$ cat config.mk
export PLATFORM = ihp-sg13g2
export DESIGN_NAME = vga_scan_ctrl_flat
export DESIGN_NICKNAME = d
export VERILOG_FILES = /design/src/rtl/vga_scan_if.sv /design/src/rtl/vga_scan_ctrl.sv /design/src/flat_wrapper.sv
export SDC_FILE = /design/constraint.sdc
export NUM_CORES = 1
export LEC_CHECK = 0
export BUFFER_PORTS_ARGS = -buffer_cell sg13g2_buf_2
export CAP_MARGIN = 30
export CORE_MARGIN = 25
export CORE_UTILIZATION = 49
export DETAILED_ROUTE_END_ITERATION = 6
export GPL_TIMING_DRIVEN = 0
export PLACE_DENSITY_LB_ADDON = 0.2
export SLEW_MARGIN = 20
export SYNTH_ARGS = -nofsm -noshare
export SYNTH_HDL_FRONTEND = slang
export SYNTH_SLANG_ARGS = --single-unit
$ cat constraint.sdc
create_clock -name clk_i -period 1.4 [get_ports clk_i]
set_clock_uncertainty 0.15 [all_clocks]
set_input_delay 0.07 -clock clk_i [delete_from_list [all_inputs] [get_ports clk_i]]
set_output_delay 0.07 -clock clk_i [all_outputs]
set_load 0.01 [all_outputs]
$ cat src/rtl/vga_scan_if.sv
// Scan-controller bus: run request in, counters/qualifiers/syncs out.
// game_tick_o exists only when VGA_SCAN_GAME_TICK_EN is defined.
interface vga_scan_if #(
  parameter int CNT_W = 10
);
  logic             enable_i;
  logic [CNT_W-1:0] x_o;
  logic [CNT_W-1:0] y_o;
  logic             display_enable_o;
  logic             hsync_o;
  logic             vsync_o;
  logic             frame_start_o;
  logic             frame_end_o;
  logic             busy_o;
`ifdef VGA_SCAN_GAME_TICK_EN
  logic             game_tick_o;
`endif

  modport slave (
    input  enable_i,
    output x_o, y_o, display_enable_o, hsync_o, vsync_o,
           frame_start_o, frame_end_o, busy_o
`ifdef VGA_SCAN_GAME_TICK_EN
    , output game_tick_o
`endif
  );

  modport master (
    output enable_i,
    input  x_o, y_o, display_enable_o, hsync_o, vsync_o,
           frame_start_o, frame_end_o, busy_o
`ifdef VGA_SCAN_GAME_TICK_EN
    , input game_tick_o
`endif
  );
endinterface

$ cat src/rtl/vga_scan_ctrl.sv
// Pixel-clock scan controller: h/v counters, display qualifier, pipelined syncs, frame pulses.
// Optional frame-divided game tick enabled by defining VGA_SCAN_GAME_TICK_EN.
module vga_scan_ctrl #(
  parameter int H_ACTIVE = 640,
  parameter int H_FP     = 16,
  parameter int H_SYNC   = 96,
  parameter int H_BP     = 48,
  parameter int V_ACTIVE = 480,
  parameter int V_FP     = 10,
  parameter int V_SYNC   = 2,
  parameter int V_BP     = 33,
  parameter int CNT_W    = 10,
  parameter int PIPE_DLY = 2,
  parameter int SYNC_POL = 0
`ifdef VGA_SCAN_GAME_TICK_EN
  , parameter int TICK_DIV = 8
`endif
) (
  input  logic       clk_i,
  input  logic       rst_ni,
  vga_scan_if.slave  bus
);

  localparam int H_TOTAL = H_ACTIVE + H_FP + H_SYNC + H_BP;
  localparam int V_TOTAL = V_ACTIVE + V_FP + V_SYNC + V_BP;

  localparam logic [CNT_W-1:0] H_LAST = CNT_W'(H_TOTAL - 1);
  localparam logic [CNT_W-1:0] V_LAST = CNT_W'(V_TOTAL - 1);
  localparam logic [CNT_W-1:0] H_ACT  = CNT_W'(H_ACTIVE);
  localparam logic [CNT_W-1:0] V_ACT  = CNT_W'(V_ACTIVE);
  localparam logic [CNT_W-1:0] HS_BEG = CNT_W'(H_ACTIVE + H_FP);
  localparam logic [CNT_W-1:0] HS_END = CNT_W'(H_ACTIVE + H_FP + H_SYNC - 1);
  localparam logic [CNT_W-1:0] VS_BEG = CNT_W'(V_ACTIVE + V_FP);
  localparam logic [CNT_W-1:0] VS_END = CNT_W'(V_ACTIVE + V_FP + V_SYNC - 1);
  localparam logic             ACT    = (SYNC_POL != 0);

  typedef enum logic [1:0] {S_IDLE, S_RUN, S_STOP} state_e;

  state_e           state_q;
  logic [CNT_W-1:0] h_q, v_q;
  logic [CNT_W-1:0] h_d, v_d;
  logic             h_last, v_last, busy;
  logic             raw_hs, raw_vs;
  logic             frame_end;

  assign h_last = (h_q == H_LAST);
  assign v_last = (v_q == V_LAST);
  assign busy   = (state_q != S_IDLE);

  always_comb begin
    h_d = h_last ? '0 : h_q + CNT_W'(1);
    v_d = v_q;
    if (h_last) v_d = v_last ? '0 : v_q + CNT_W'(1);
  end

  // STOPPING keeps scanning until the frame completes, so a re-enable is seamless.
  always_ff @(posedge clk_i or negedge rst_ni) begin
    if (!rst_ni) begin
      state_q <= S_IDLE;
      h_q     <= '0;
      v_q     <= '0;
    end else begin
      case (state_q)
        S_IDLE: begin
          h_q <= '0;
          v_q <= '0;
          if (bus.enable_i) state_q <= S_RUN;
        end
        S_RUN: begin
          h_q <= h_d;
          v_q <= v_d;
          if (!bus.enable_i) state_q <= S_STOP;
        end
        S_STOP: begin
          h_q <= h_d;
          v_q <= v_d;
          if (bus.enable_i)         state_q <= S_RUN;
          else if (h_last && v_last) state_q <= S_IDLE;
        end
        default: begin
          state_q <= S_IDLE;
          h_q     <= '0;
          v_q     <= '0;
        end
      endcase
    end
  end

  assign frame_end = busy && h_last && v_last;

  assign bus.x_o              = h_q;
  assign bus.y_o              = v_q;
  assign bus.busy_o           = busy;
  assign bus.display_enable_o = busy && (h_q < H_ACT) && (v_q < V_ACT);
  assign bus.frame_start_o    = busy && (h_q == '0) && (v_q == '0);
  assign bus.frame_end_o      = frame_end;

  assign raw_hs = (busy && h_q >= HS_BEG && h_q <= HS_END) ? ACT : ~ACT;
  assign raw_vs = (busy && v_q >= VS_BEG && v_q <= VS_END) ? ACT : ~ACT;

  // Sync delay line matches gfx+drawer latency; it drains naturally after IDLE entry.
  generate
    if (PIPE_DLY == 0) begin : g_nodly
      assign bus.hsync_o = raw_hs;
      assign bus.vsync_o = raw_vs;
    end else begin : g_dly
      logic [PIPE_DLY-1:0] hs_pipe_q, vs_pipe_q;
      always_ff @(posedge clk_i or negedge rst_ni) begin
        if (!rst_ni) begin
          hs_pipe_q <= {PIPE_DLY{~ACT}};
          vs_pipe_q <= {PIPE_DLY{~ACT}};
        end else begin
          hs_pipe_q[0] <= raw_hs;
          vs_pipe_q[0] <= raw_vs;
          for (int i = 1; i < PIPE_DLY; i++) begin
            hs_pipe_q[i] <= hs_pipe_q[i-1];
            vs_pipe_q[i] <= vs_pipe_q[i-1];
          end
        end
      end
      assign bus.hsync_o = hs_pipe_q[PIPE_DLY-1];
      assign bus.vsync_o = vs_pipe_q[PIPE_DLY-1];
    end
  endgenerate

`ifdef VGA_SCAN_GAME_TICK_EN
  localparam int             TW       = (TICK_DIV > 1) ? $clog2(TICK_DIV) : 1;
  localparam logic [TW-1:0]  DIV_LAST = TW'(TICK_DIV - 1);

  logic [TW-1:0] div_q;

  always_ff @(posedge clk_i or negedge rst_ni) begin
    if (!rst_ni)                div_q <= '0;
    else if (state_q == S_IDLE) div_q <= '0;
    else if (frame_end)         div_q <= (div_q == DIV_LAST) ? '0 : div_q + TW'(1);
  end

  assign bus.game_tick_o = frame_end && (div_q == DIV_LAST);
`endif

endmodule

$ cat src/flat_wrapper.sv
// flat-port wrapper written by rule: the top's interface ports become plain ports
module vga_scan_ctrl_flat 
#(
  parameter int H_ACTIVE = 640,
  parameter int H_FP     = 16,
  parameter int H_SYNC   = 96,
  parameter int H_BP     = 48,
  parameter int V_ACTIVE = 480,
  parameter int V_FP     = 10,
  parameter int V_SYNC   = 2,
  parameter int V_BP     = 33,
  parameter int CNT_W    = 10,
  parameter int PIPE_DLY = 2,
  parameter int SYNC_POL = 0

)
  (clk_i, rst_ni, bus_enable_i, bus_x_o, bus_y_o, bus_display_enable_o, bus_hsync_o, bus_vsync_o, bus_frame_start_o, bus_frame_end_o, bus_busy_o);
  vga_scan_if #(.CNT_W(CNT_W)) bus_i ();
  input  logic clk_i;
  input  logic rst_ni;
  input wire logic [$bits(bus_i.enable_i)-1:0] bus_enable_i;
  output wire logic [$bits(bus_i.x_o)-1:0] bus_x_o;
  output wire logic [$bits(bus_i.y_o)-1:0] bus_y_o;
  output wire logic [$bits(bus_i.display_enable_o)-1:0] bus_display_enable_o;
  output wire logic [$bits(bus_i.hsync_o)-1:0] bus_hsync_o;
  output wire logic [$bits(bus_i.vsync_o)-1:0] bus_vsync_o;
  output wire logic [$bits(bus_i.frame_start_o)-1:0] bus_frame_start_o;
  output wire logic [$bits(bus_i.frame_end_o)-1:0] bus_frame_end_o;
  output wire logic [$bits(bus_i.busy_o)-1:0] bus_busy_o;
  assign bus_i.enable_i = bus_enable_i;
  assign bus_x_o = bus_i.x_o;
  assign bus_y_o = bus_i.y_o;
  assign bus_display_enable_o = bus_i.display_enable_o;
  assign bus_hsync_o = bus_i.hsync_o;
  assign bus_vsync_o = bus_i.vsync_o;
  assign bus_frame_start_o = bus_i.frame_start_o;
  assign bus_frame_end_o = bus_i.frame_end_o;
  assign bus_busy_o = bus_i.busy_o;
  vga_scan_ctrl #(.H_ACTIVE(H_ACTIVE), .H_FP(H_FP), .H_SYNC(H_SYNC), .H_BP(H_BP), .V_ACTIVE(V_ACTIVE), .V_FP(V_FP), .V_SYNC(V_SYNC), .V_BP(V_BP), .CNT_W(CNT_W), .PIPE_DLY(PIPE_DLY), .SYNC_POL(SYNC_POL)) u_core (.clk_i(clk_i), .rst_ni(rst_ni), .bus(bus_i));
endmodule
==> results of run 1 <==
==> registers in the layout, indices dropped and copies added (netlist names) <==
name	cells
u_core.bus.x_o	10
u_core.bus.y_o	10
u_core.g_dly.hs_pipe_q	2
u_core.g_dly.vs_pipe_q	2
u_core.state_q	2
==> stage by stage <==
stage	area (um2)	setup TNS (ps)	std cells
2_1_floorplan	2460	0	145
3_3_place_gp	2720	-504	173
3_5_place_dp	2790	-4170	183
4_1_cts	3050	-48.8	199
5_1_grt	3050	-77.4	201
6_report	3050	0	201
==> cell type report <==
type	instances	area, um2
inverter	12	65.3
multi-input combinational	101	1120
clock buffer	5	72.6
timing repair buffer	51	452
buffer	4	43.5
fill	248	1710
clock inverter	2	10.9
sequential	26	1290
==> worst reg2reg max path, stage by stage (launching register included) <==
cell and delay, ps:
dfrbpq_2 200, and4_1 210, nand4_1 200, buf_2 160
or3_1 150, a221oi_1 160
==> layout by cell type, fill, tap and decap left out, types with 2 or more instances in the layout <==
cell | synthesis | layout
buf_2 | 0 | 32
buf_1 | 3 | 18
nor2_1 | 17 | 17
dfrbpq_1 | 26 | 17
inv_1 | 12 | 14
nand2_1 | 10 | 10
buf_4 | 2 | 9
dfrbpq_2 | 0 | 9
nand4_1 | 6 | 6
nand3_1 | 6 | 6
xor2_1 | 6 | 6
a21oi_1 | 6 | 6
o21ai_1 | 6 | 6
nor3_2 | 3 | 5
nor4_2 | 0 | 5
nor3_1 | 6 | 4
nor2b_1 | 4 | 4
mux2_1 | 4 | 4
and2_1 | 3 | 3
xnor2_1 | 3 | 3
a221oi_1 | 3 | 3
nor4_1 | 7 | 2
nand3b_1 | 2 | 2
and3_1 | 2 | 2
==> worst max-delay path by stage <==
stage                                  from                end  slack (ps)  cells past startpoint
after floorplan           u_core.bus.x_o[1]  u_core.bus.y_o[7]          20                      6
after global placement    u_core.bus.x_o[0]  u_core.bus.y_o[6]        -130                      6
after detailed placement  u_core.bus.x_o[0]  u_core.bus.y_o[7]        -480                      8
after CTS                 u_core.bus.x_o[0]    bus_frame_end_o         -30                      7
after global routing      u_core.bus.x_o[3]    bus_frame_end_o         -30                      5
final                     u_core.bus.x_o[3]  u_core.bus.y_o[9]          20                      5
==> repair_timing <==
action,in CTS,in global routing
hold buffers,1,0
endpoints found under the hold margin,2,0
setup buffers,12,4
pin swaps,5,7
endpoints found under the setup margin,13,13
gates resized for setup,19,10
==> per-layer routing <==
layer | global-route usage | vias up | wire, um
Metal4 | 0.00361 | 0 | 219
Metal1 | - | 638 | -
Metal3 | 0.0739 | 36 | 2210
Metal2 | 0.140 | 558 | 2980
Metal5 | 0 | - | 0
==> power groups by stage <==
stage	logic (W)	registers [W]	clock network (W)
3_5_place_dp	0.000120	0.00106	0
4_1_cts	0.000145	0.00104	0.000297
3_3_place_gp	0.000110	0.00106	0
6_report	0.000146	0.00104	0.000293
2_1_floorplan	0.0000557	0.00106	0
5_1_grt	0.000162	0.00104	0.000328
==> cell usage after synthesis (2+ instances only) <==
| library cell | number | area [um2] |
|---|---|---|
| nor2b_1 | 4 | 36.3 |
| inv_1 | 12 | 65.3 |
| nor2_1 | 17 | 123 |
| xnor2_1 | 3 | 43.5 |
| nor4_1 | 7 | 76.2 |
| nand3_1 | 6 | 54.4 |
| and2_1 | 3 | 27.2 |
| and3_1 | 2 | 25.4 |
| xor2_1 | 6 | 87.1 |
| nand4_1 | 6 | 65.3 |
| nor3_1 | 6 | 54.4 |
| dfrbpq_1 | 26 | 1270 |
| nand2_1 | 10 | 72.6 |
| buf_4 | 2 | 29.0 |
| a21oi_1 | 6 | 54.4 |
| a221oi_1 | 3 | 43.5 |
| and4_1 | 2 | 29.0 |
| nor3_2 | 3 | 49.0 |
| mux2_1 | 4 | 72.6 |
| o21ai_1 | 6 | 54.4 |
| buf_1 | 3 | 21.8 |
| nand3b_1 | 2 | 25.4 |
==> logic make-up after synthesis <==
group	after synthesis	share of synthesized area
AND/OR/NAND/NOR	72	0.276
flip-flops	26	0.517
buffers and inverters	18	0.0567
AO/OA/AOI/OAI	16	0.0671
XOR/XNOR	9	0.0531
multiplexers	4	0.0295
==> flow_summary.toml, run 1 <==
[power_and_ir_drop]
switchingPower_w = 0.000256
total_power_w = 0.00148
pwr-share-comb = 0.099
pwr-share-seq = 0.704
intPower_w = 0.00123
p_sw_frac = 0.173
power_density_nw_per_um2 = 485
power_frac_clock = 0.198
irDropWorstVdd_uv = 9160
leakagePower_nw = 122

[clock_network]
clock-sinks = 26
clock_latency_ps = 190
root_buffer = "buf_4"
clk_pin_slew_ps = 50
cts_tree = "done"
numCtsBuffers = 5
clockBufferDepth = 2
cts_max_level = 2

[grt]
gr-total-overflow = 0
antenna_found_initial = 0
grt_pass1_vias = 1235
grt_max_degree = 9
grt_use_total = 0.0522
grt_first_pass_wirelength_mm = 8.19

[logic_synthesis]
ys_ff_latch = 26
synth_area_per_cell_um2 = 17.0
syn_area_um2 = 2460
syn_inst = 145
ys_types = 28
syn-num-nets = 148
synth-seq-area-share = 0.517
yosys_warnings = 1
synth-main-ff-cell = "dfrbpq_1"

[sta]
setup_violations = 0
period_needed_ps = 1380
timing.final.crit_share = 0.988
fmax_mhz = 723
rsz0062_at_grt = "true"
setup_ws_ps = 16.5
maxSlewViolCount = 0
drv_fanout = 0
slew_headroom = 0.902
whs_ps = 49.1
worst_pin_slew_ps = 246
finalHoldViolCount = 0

[final_layout]
insertedDiodeCount = 0
final_core_util = 0.640
layout.nets = 204
drive_gt1_frac = 0.308
area_delta_synth_final_pct = 24.0

[critical_path]
rr_startpoint = "u_core.bus.x_o[3]"
r2r_setup_slack_ps = 20
required_ps = 1300
crit_buf_inv = 1
worst_path_largest_cell_delay_ps = 210
worstPathCellList = "and4_1, nand4_1, buf_2, or3_1, a221oi_1"
cp_max_fo = 4
crit_family = "simple AND/OR/NAND/NOR gates"
reg2regPathDepth = 5
path_class = "reg -> reg"
slowest_stage = "and4_1"
cp-end-kind = "flip-flop"
crit_arrival_ps = 1280
startpoint_type = "flip-flop"
timing.rr.end = "u_core.bus.y_o[9]"

[floorplanning]
nWellTaps = 0
die_x_um = 121
dieArea_um2 = 14600
io_pins = 29
initial_core_util = 0.516
die_y_um = 121
core_area_um2 = 4770
rows = 18

[detailed_routing]
remaining_drc_errors = 0
ant_nets = 0
vias_per_cell = 6.13
drt_first_pass_iters = 4
vias = 1232
drtIter0Drc = 100
finalWirelength_mm = 5.40
wl_per_cell_um = 26.9

[placed_design]
gp_congestion = 0.510
post-dp-hpwl_mm = 3.98
io_buffer_count = 28
dpl_worst_slack_ps = -485

[run_status]
status = "finished clean"

[min_path]
min_to = "u_core.g_dly.hs_pipe_q[1]"
hold_start = "u_core.g_dly.hs_pipe_q[0]"
hold_depth = 0
min_path_type = "reg -> reg"

[run]
cap_violations = 0
No activity file was read; power rests on OpenSTA's default activity.
==> inputs of run 2 (changes only) <==
--- a/config.mk
+++ b/config.mk
@@ -11,6 +11,7 @@
 export CORE_UTILIZATION = 49
 export DETAILED_ROUTE_END_ITERATION = 6
 export GPL_TIMING_DRIVEN = 0
+export HOLD_SLACK_MARGIN = 0.15
 export PLACE_DENSITY_LB_ADDON = 0.2
 export SLEW_MARGIN = 20
 export SYNTH_ARGS = -nofsm -noshare
==> flow_summary.toml, run 2 (synthesis gave the netlist of run 1 again) <==
[power_and_ir_drop]
p_sw_frac = 0.173
power_density_nw_per_um2 = 480
irDropWorstVdd_uv = 9160
pwr-share-comb = 0.099
leakagePower_nw = 121
power_frac_clock = 0.198
switchingPower_w = 0.000256
intPower_w = 0.00123
pwr-share-seq = 0.703

[floorplanning]
dieArea_um2 = 14600
die_y_um = 121
die_x_um = 121
initial_core_util = 0.516
rows = 18
io_pins = 29
core_area_um2 = 4770
nWellTaps = 0

[clock_network]
root_buffer = "buf_4"
clock_latency_ps = 190
clockBufferDepth = 2
numCtsBuffers = 5
clock-sinks = 26
cts_tree = "done"
cts_max_level = 2
clk_pin_slew_ps = 50

[detailed_routing]
remaining_drc_errors = 0
wl_metal2_mm = 2.99
ant_nets = 0
drt_first_pass_iters = 4
route.metal4.wl_um = 216
vias_per_cell = 6.01
route.metal3.wl_mm = 2.19
vias = 1221
drtIter0Drc = 130
finalWirelength_mm = 5.41
wl_per_cell_um = 26.6

[critical_path]
crit_arrival_ps = 1270
path_class = "reg -> reg"
required_ps = 1300
startpoint_type = "flip-flop"
cp-end-kind = "flip-flop"
cp_max_fo = 4

[grt]
grt_max_degree = 9
grt_use_total = 0.0522
grt_first_pass_wirelength_mm = 8.19
gr-total-overflow = 0
antenna_found_initial = 0
grt_pass1_vias = 1244

[sta]
fmax_mhz = 730
worst_pin_slew_ps = 252
setup_violations = 0
slew_headroom = 0.900
maxSlewViolCount = 0
period_needed_ps = 1370
rsz0062_at_grt = "true"
finalHoldViolCount = 0
drv_fanout = 0
timing.final.crit_share = 0.978
setup_ws_ps = 30.8

[final_layout]
final_common_cell = "buf_2"
fin_cells = 203
layout.nets = 206
seq_area_um2 = 1290
multiInputGateArea_um2 = 1120
insertedDiodeCount = 0
area_delta_synth_final_pct = 25.3
n_fill_cell = 245
drive_gt1_frac = 0.305
final_cell_mix = "buf_2 (32), buf_1 (18), nor2_1 (17), dfrbpq_1 (17), inv_1 (14)"
final_core_util = 0.647

[placed_design]
dpl_worst_slack_ps = -485
placedCellCount = 183
post-dp-hpwl_mm = 3.98
gp_congestion = 0.510
io_buffer_count = 28

[min_path]
min_path_type = "in -> async"

[run_status]
status = "finished clean"

[run]
cap_violations = 0
## run 2: cell types whose count changed in the layout (fill, tap and decap cells not counted), sizes merged
cell	change
dlygate4sd3	+2
## run 2: layout make-up
type                       count  share of cell area
multi-input combinational    101               0.363
timing repair buffer          53               0.157
clock inverter                 2             0.00353
inverter                      12              0.0212
sequential                    26               0.418
buffer                         4              0.0141
clock buffer                   5              0.0235
## run 2: per-layer routing
layer,part of all wire,GRT usage
Metal2,0.55,0.140
Metal5,0,0
Metal3,0.41,0.0739
Metal4,0.040,0.00361
## run 2: final timing paths
| check | start | end | slack (ps) | cells past startpoint |
|---|---|---|---|---|
| worst max register to register | u_core.bus.x_o[3] | u_core.bus.y_o[9] | 30 | 5 |
| min in group clk_i | u_core.state_q[0] | u_core.state_q[0] | 190 | 1 |
| max in group asynchronous | rst_ni | u_core.bus.x_o[8] | 760 | 3 |
| worst min-delay path | rst_ni | u_core.bus.x_o[5] | 170 | 3 |
| worst max-delay path | u_core.bus.x_o[3] | u_core.bus.y_o[9] | 30 | 5 |
| worst min register to register | u_core.state_q[0] | u_core.state_q[0] | 190 | 1 |
## run 2: through the flow
stage,instance area (um2),hold WS (ps),power [W],setup TNS (ps)
after floorplan,2460,-27.3,0.00112,0
after global placement,2720,36.2,0.00117,-504
after detailed placement,2790,37.0,0.00118,-4170
after CTS,3080,178,0.00148,-48.8
after global routing,3090,193,0.00153,-77.9
final,3090,173,0.00148,0
## run 2: timing repair
action                                  CTS  global route
endpoints found under the hold margin     4             0
gates resized for setup                  19            10
hold buffers                              3             0
endpoints found under the setup margin   13            13
setup buffers                            12             4
pin swaps                                 5             7
## run 2: power groups by stage
stage               Combinational (W)  Sequential, W  Clock (W)
finish                       0.000146        0.00104   0.000293
global route                 0.000162        0.00104   0.000328
CTS                          0.000145        0.00104   0.000297
detailed placement           0.000120        0.00106          0
global placement             0.000110        0.00106          0
floorplan                   0.0000557        0.00106          0
## run 2: worst max-delay path, stage by stage (launching register included)
cell	delay, ps
dfrbpq_2	200
and4_1	210
nand4_1	190
buf_2	160
or3_1	150
a221oi_1	160
==> inputs of run 3 (changes only) <==
==> constraint.sdc (replaced) <==
create_clock -name clk_i -period 1.4 [get_ports clk_i]
set_clock_uncertainty 0.15 [all_clocks]
set_input_delay 0.42 -clock clk_i [delete_from_list [all_inputs] [get_ports clk_i]]
set_output_delay 0.42 -clock clk_i [all_outputs]
set_load 0.01 [all_outputs]
==> flow_summary.toml, run 3 (synthesis gave the netlist of run 1 again) <==
[floorplanning]
core_area_um2 = 4770
rows = 18
die_y_um = 121
io_pins = 29
die_x_um = 121
dieArea_um2 = 14600
nWellTaps = 0
initial_core_util = 0.516

[critical_path]
startpoint_type = "flip-flop"
worst_path_largest_cell_delay_ps = 210
rr_startpoint = "u_core.bus.x_o[5]"
path_common_cell = "nor3_2"
path_class = "reg -> out"
r2r_setup_slack_ps = 60
crit_arrival_ps = 1070
cp_max_fo = 5
required_ps = 830
worstPathCellList = "nor3_2, nand4_1, buf_4, nor3_2, buf_2"
slowest_stage = "dfrbpq_2"
cp-end-kind = "primary output"
crit_family = "simple AND/OR/NAND/NOR gates"
timing.rr.end = "u_core.bus.y_o[7]"
crit_buf_inv = 2
reg2regPathDepth = 6

[run]
cap_violations = 0

[final_layout]
final_cell_mix = "buf_1 (44), buf_2 (32), dfrbpq_2 (18)"
drive_gt1_frac = 0.317
final_common_cell = "buf_1"
final_area_um2 = 3270
layout.nets = 229
area_delta_synth_final_pct = 32.7
insertedDiodeCount = 0
final_core_util = 0.685

[detailed_routing]
route.metal3.wl_mm = 2.40
drtIter0Drc = 82
vias_per_cell = 5.90
drt_first_pass_iters = 4
top_layer = "Metal4"
remaining_drc_errors = 0
vias = 1340
wl_metal2_mm = 3.00
ant_nets = 0
route.metal4.wl_um = 263
wl_per_cell_um = 24.9
finalWirelength_mm = 5.66

[grt]
grt_max_degree = 9
antenna_found_initial = 0
grt_pass1_vias = 1182
grt_first_pass_wirelength_mm = 7.94
grt_use_total = 0.0505
gr-total-overflow = 0

[clock_network]
clockBufferDepth = 2
root_buffer = "buf_4"
clock_latency_ps = 200
cts_tree = "done"
clk_pin_slew_ps = 50
numCtsBuffers = 5
cts_max_level = 2
clock-sinks = 26

[power_and_ir_drop]
irDropWorstVdd_uv = 3670
power_density_nw_per_um2 = 461
leakagePower_nw = 114

[sta]
setup_tns_ps = -450
setup_violations = 2
setup_ws_ps = -240
worst_pin_slew_ps = 236
fmax_mhz = 610
maxSlewViolCount = 0
timing.final.crit_share = 1.17
drv_fanout = 0
rsz0062_at_grt = "true"
period_needed_ps = 1640
slew_headroom = 0.906
finalHoldViolCount = 0

[placed_design]
io_buffer_count = 28
gp_congestion = 0.497
post-dp-hpwl_mm = 3.65
place_area_um2 = 2800
dpl_worst_slack_ps = -661

[min_path]
min_to = "u_core.g_dly.vs_pipe_q[0]"
min_path_type = "reg -> reg"
hold_depth = 1
hold_start = "u_core.bus.y_o[4]"

[run_status]
status = "finished, violations left"
violations = "negative setup slack"
## run 3: cell types whose count changed in the layout (fill, tap and decap cells not counted), moves of 2 or more
cell / previous run / this run
buf_1: 18 / 44
buf_4: 9 / 7
dfrbpq_1: 17 / 8
dfrbpq_2: 9 / 18
nor2_1: 17 / 15
nor2_2: 0 / 2
## run 3: what timing repair did
item | CTS | global route
setup endpoints to repair | 22 | 21
gates resized for setup | 17 | 21
hold buffers | 2 | 0
pin swaps | 8 | 14
setup buffers | 13 | 27
hold endpoints to repair | 2 | 0
## run 3: stage by stage
stage	total power, W	std cells	hold slack [ps]
after detailed placement	0.00119	183	36.1
final	0.00151	227	179
after CTS	0.00150	204	178
after global placement	0.00117	173	34.2
after global routing	0.00155	227	172
after floorplan	0.00112	145	33.6
## run 3: layer usage
layer | vias up | GRT usage
Metal4 | 0 | 0.00131
Metal1 | 684 | -
Metal2 | 609 | 0.135
Metal5 | - | 0
Metal3 | 47 | 0.0736
## run 3: final cells by class
class	count	area, um2
clock buffers	6	79.8
flip-flops and latches	26	1310
repair buffers	77	659
inverters	12	65.3
fillers	227	1500
plain buffers	3	29.0
multi-input cells	101	1120
clock inverters	2	10.9
## run 3: worst register-to-register path, stage delays in order (launching register included)
cell	delay [ps]
dfrbpq_2	210
nor3_2	150
nand4_1	180
buf_4	120
buf_2	120
nor3_2	120
mux2_1	170
## run 3: power breakdown
part / internal, W / switching [W]
Combinational: 0.0000683 / 0.0000930
Sequential: 0.00104 / 0.00000795
Clock: 0.000144 / 0.000157
Total: 0.00125 / 0.000257
## run 3: how the worst max path moves through the flow
stage                            from         endpoint  slack [ps]  cells after the start
floorplan           u_core.bus.x_o[0]  bus_frame_end_o         -70                      5
CTS                 u_core.bus.x_o[3]  bus_frame_end_o        -340                      7
global placement    u_core.bus.x_o[0]  bus_frame_end_o        -290                      6
global route        u_core.bus.x_o[6]  bus_frame_end_o        -310                      5
finish              u_core.bus.x_o[5]  bus_frame_end_o        -240                      5
detailed placement  u_core.bus.x_o[0]  bus_frame_end_o        -660                      8
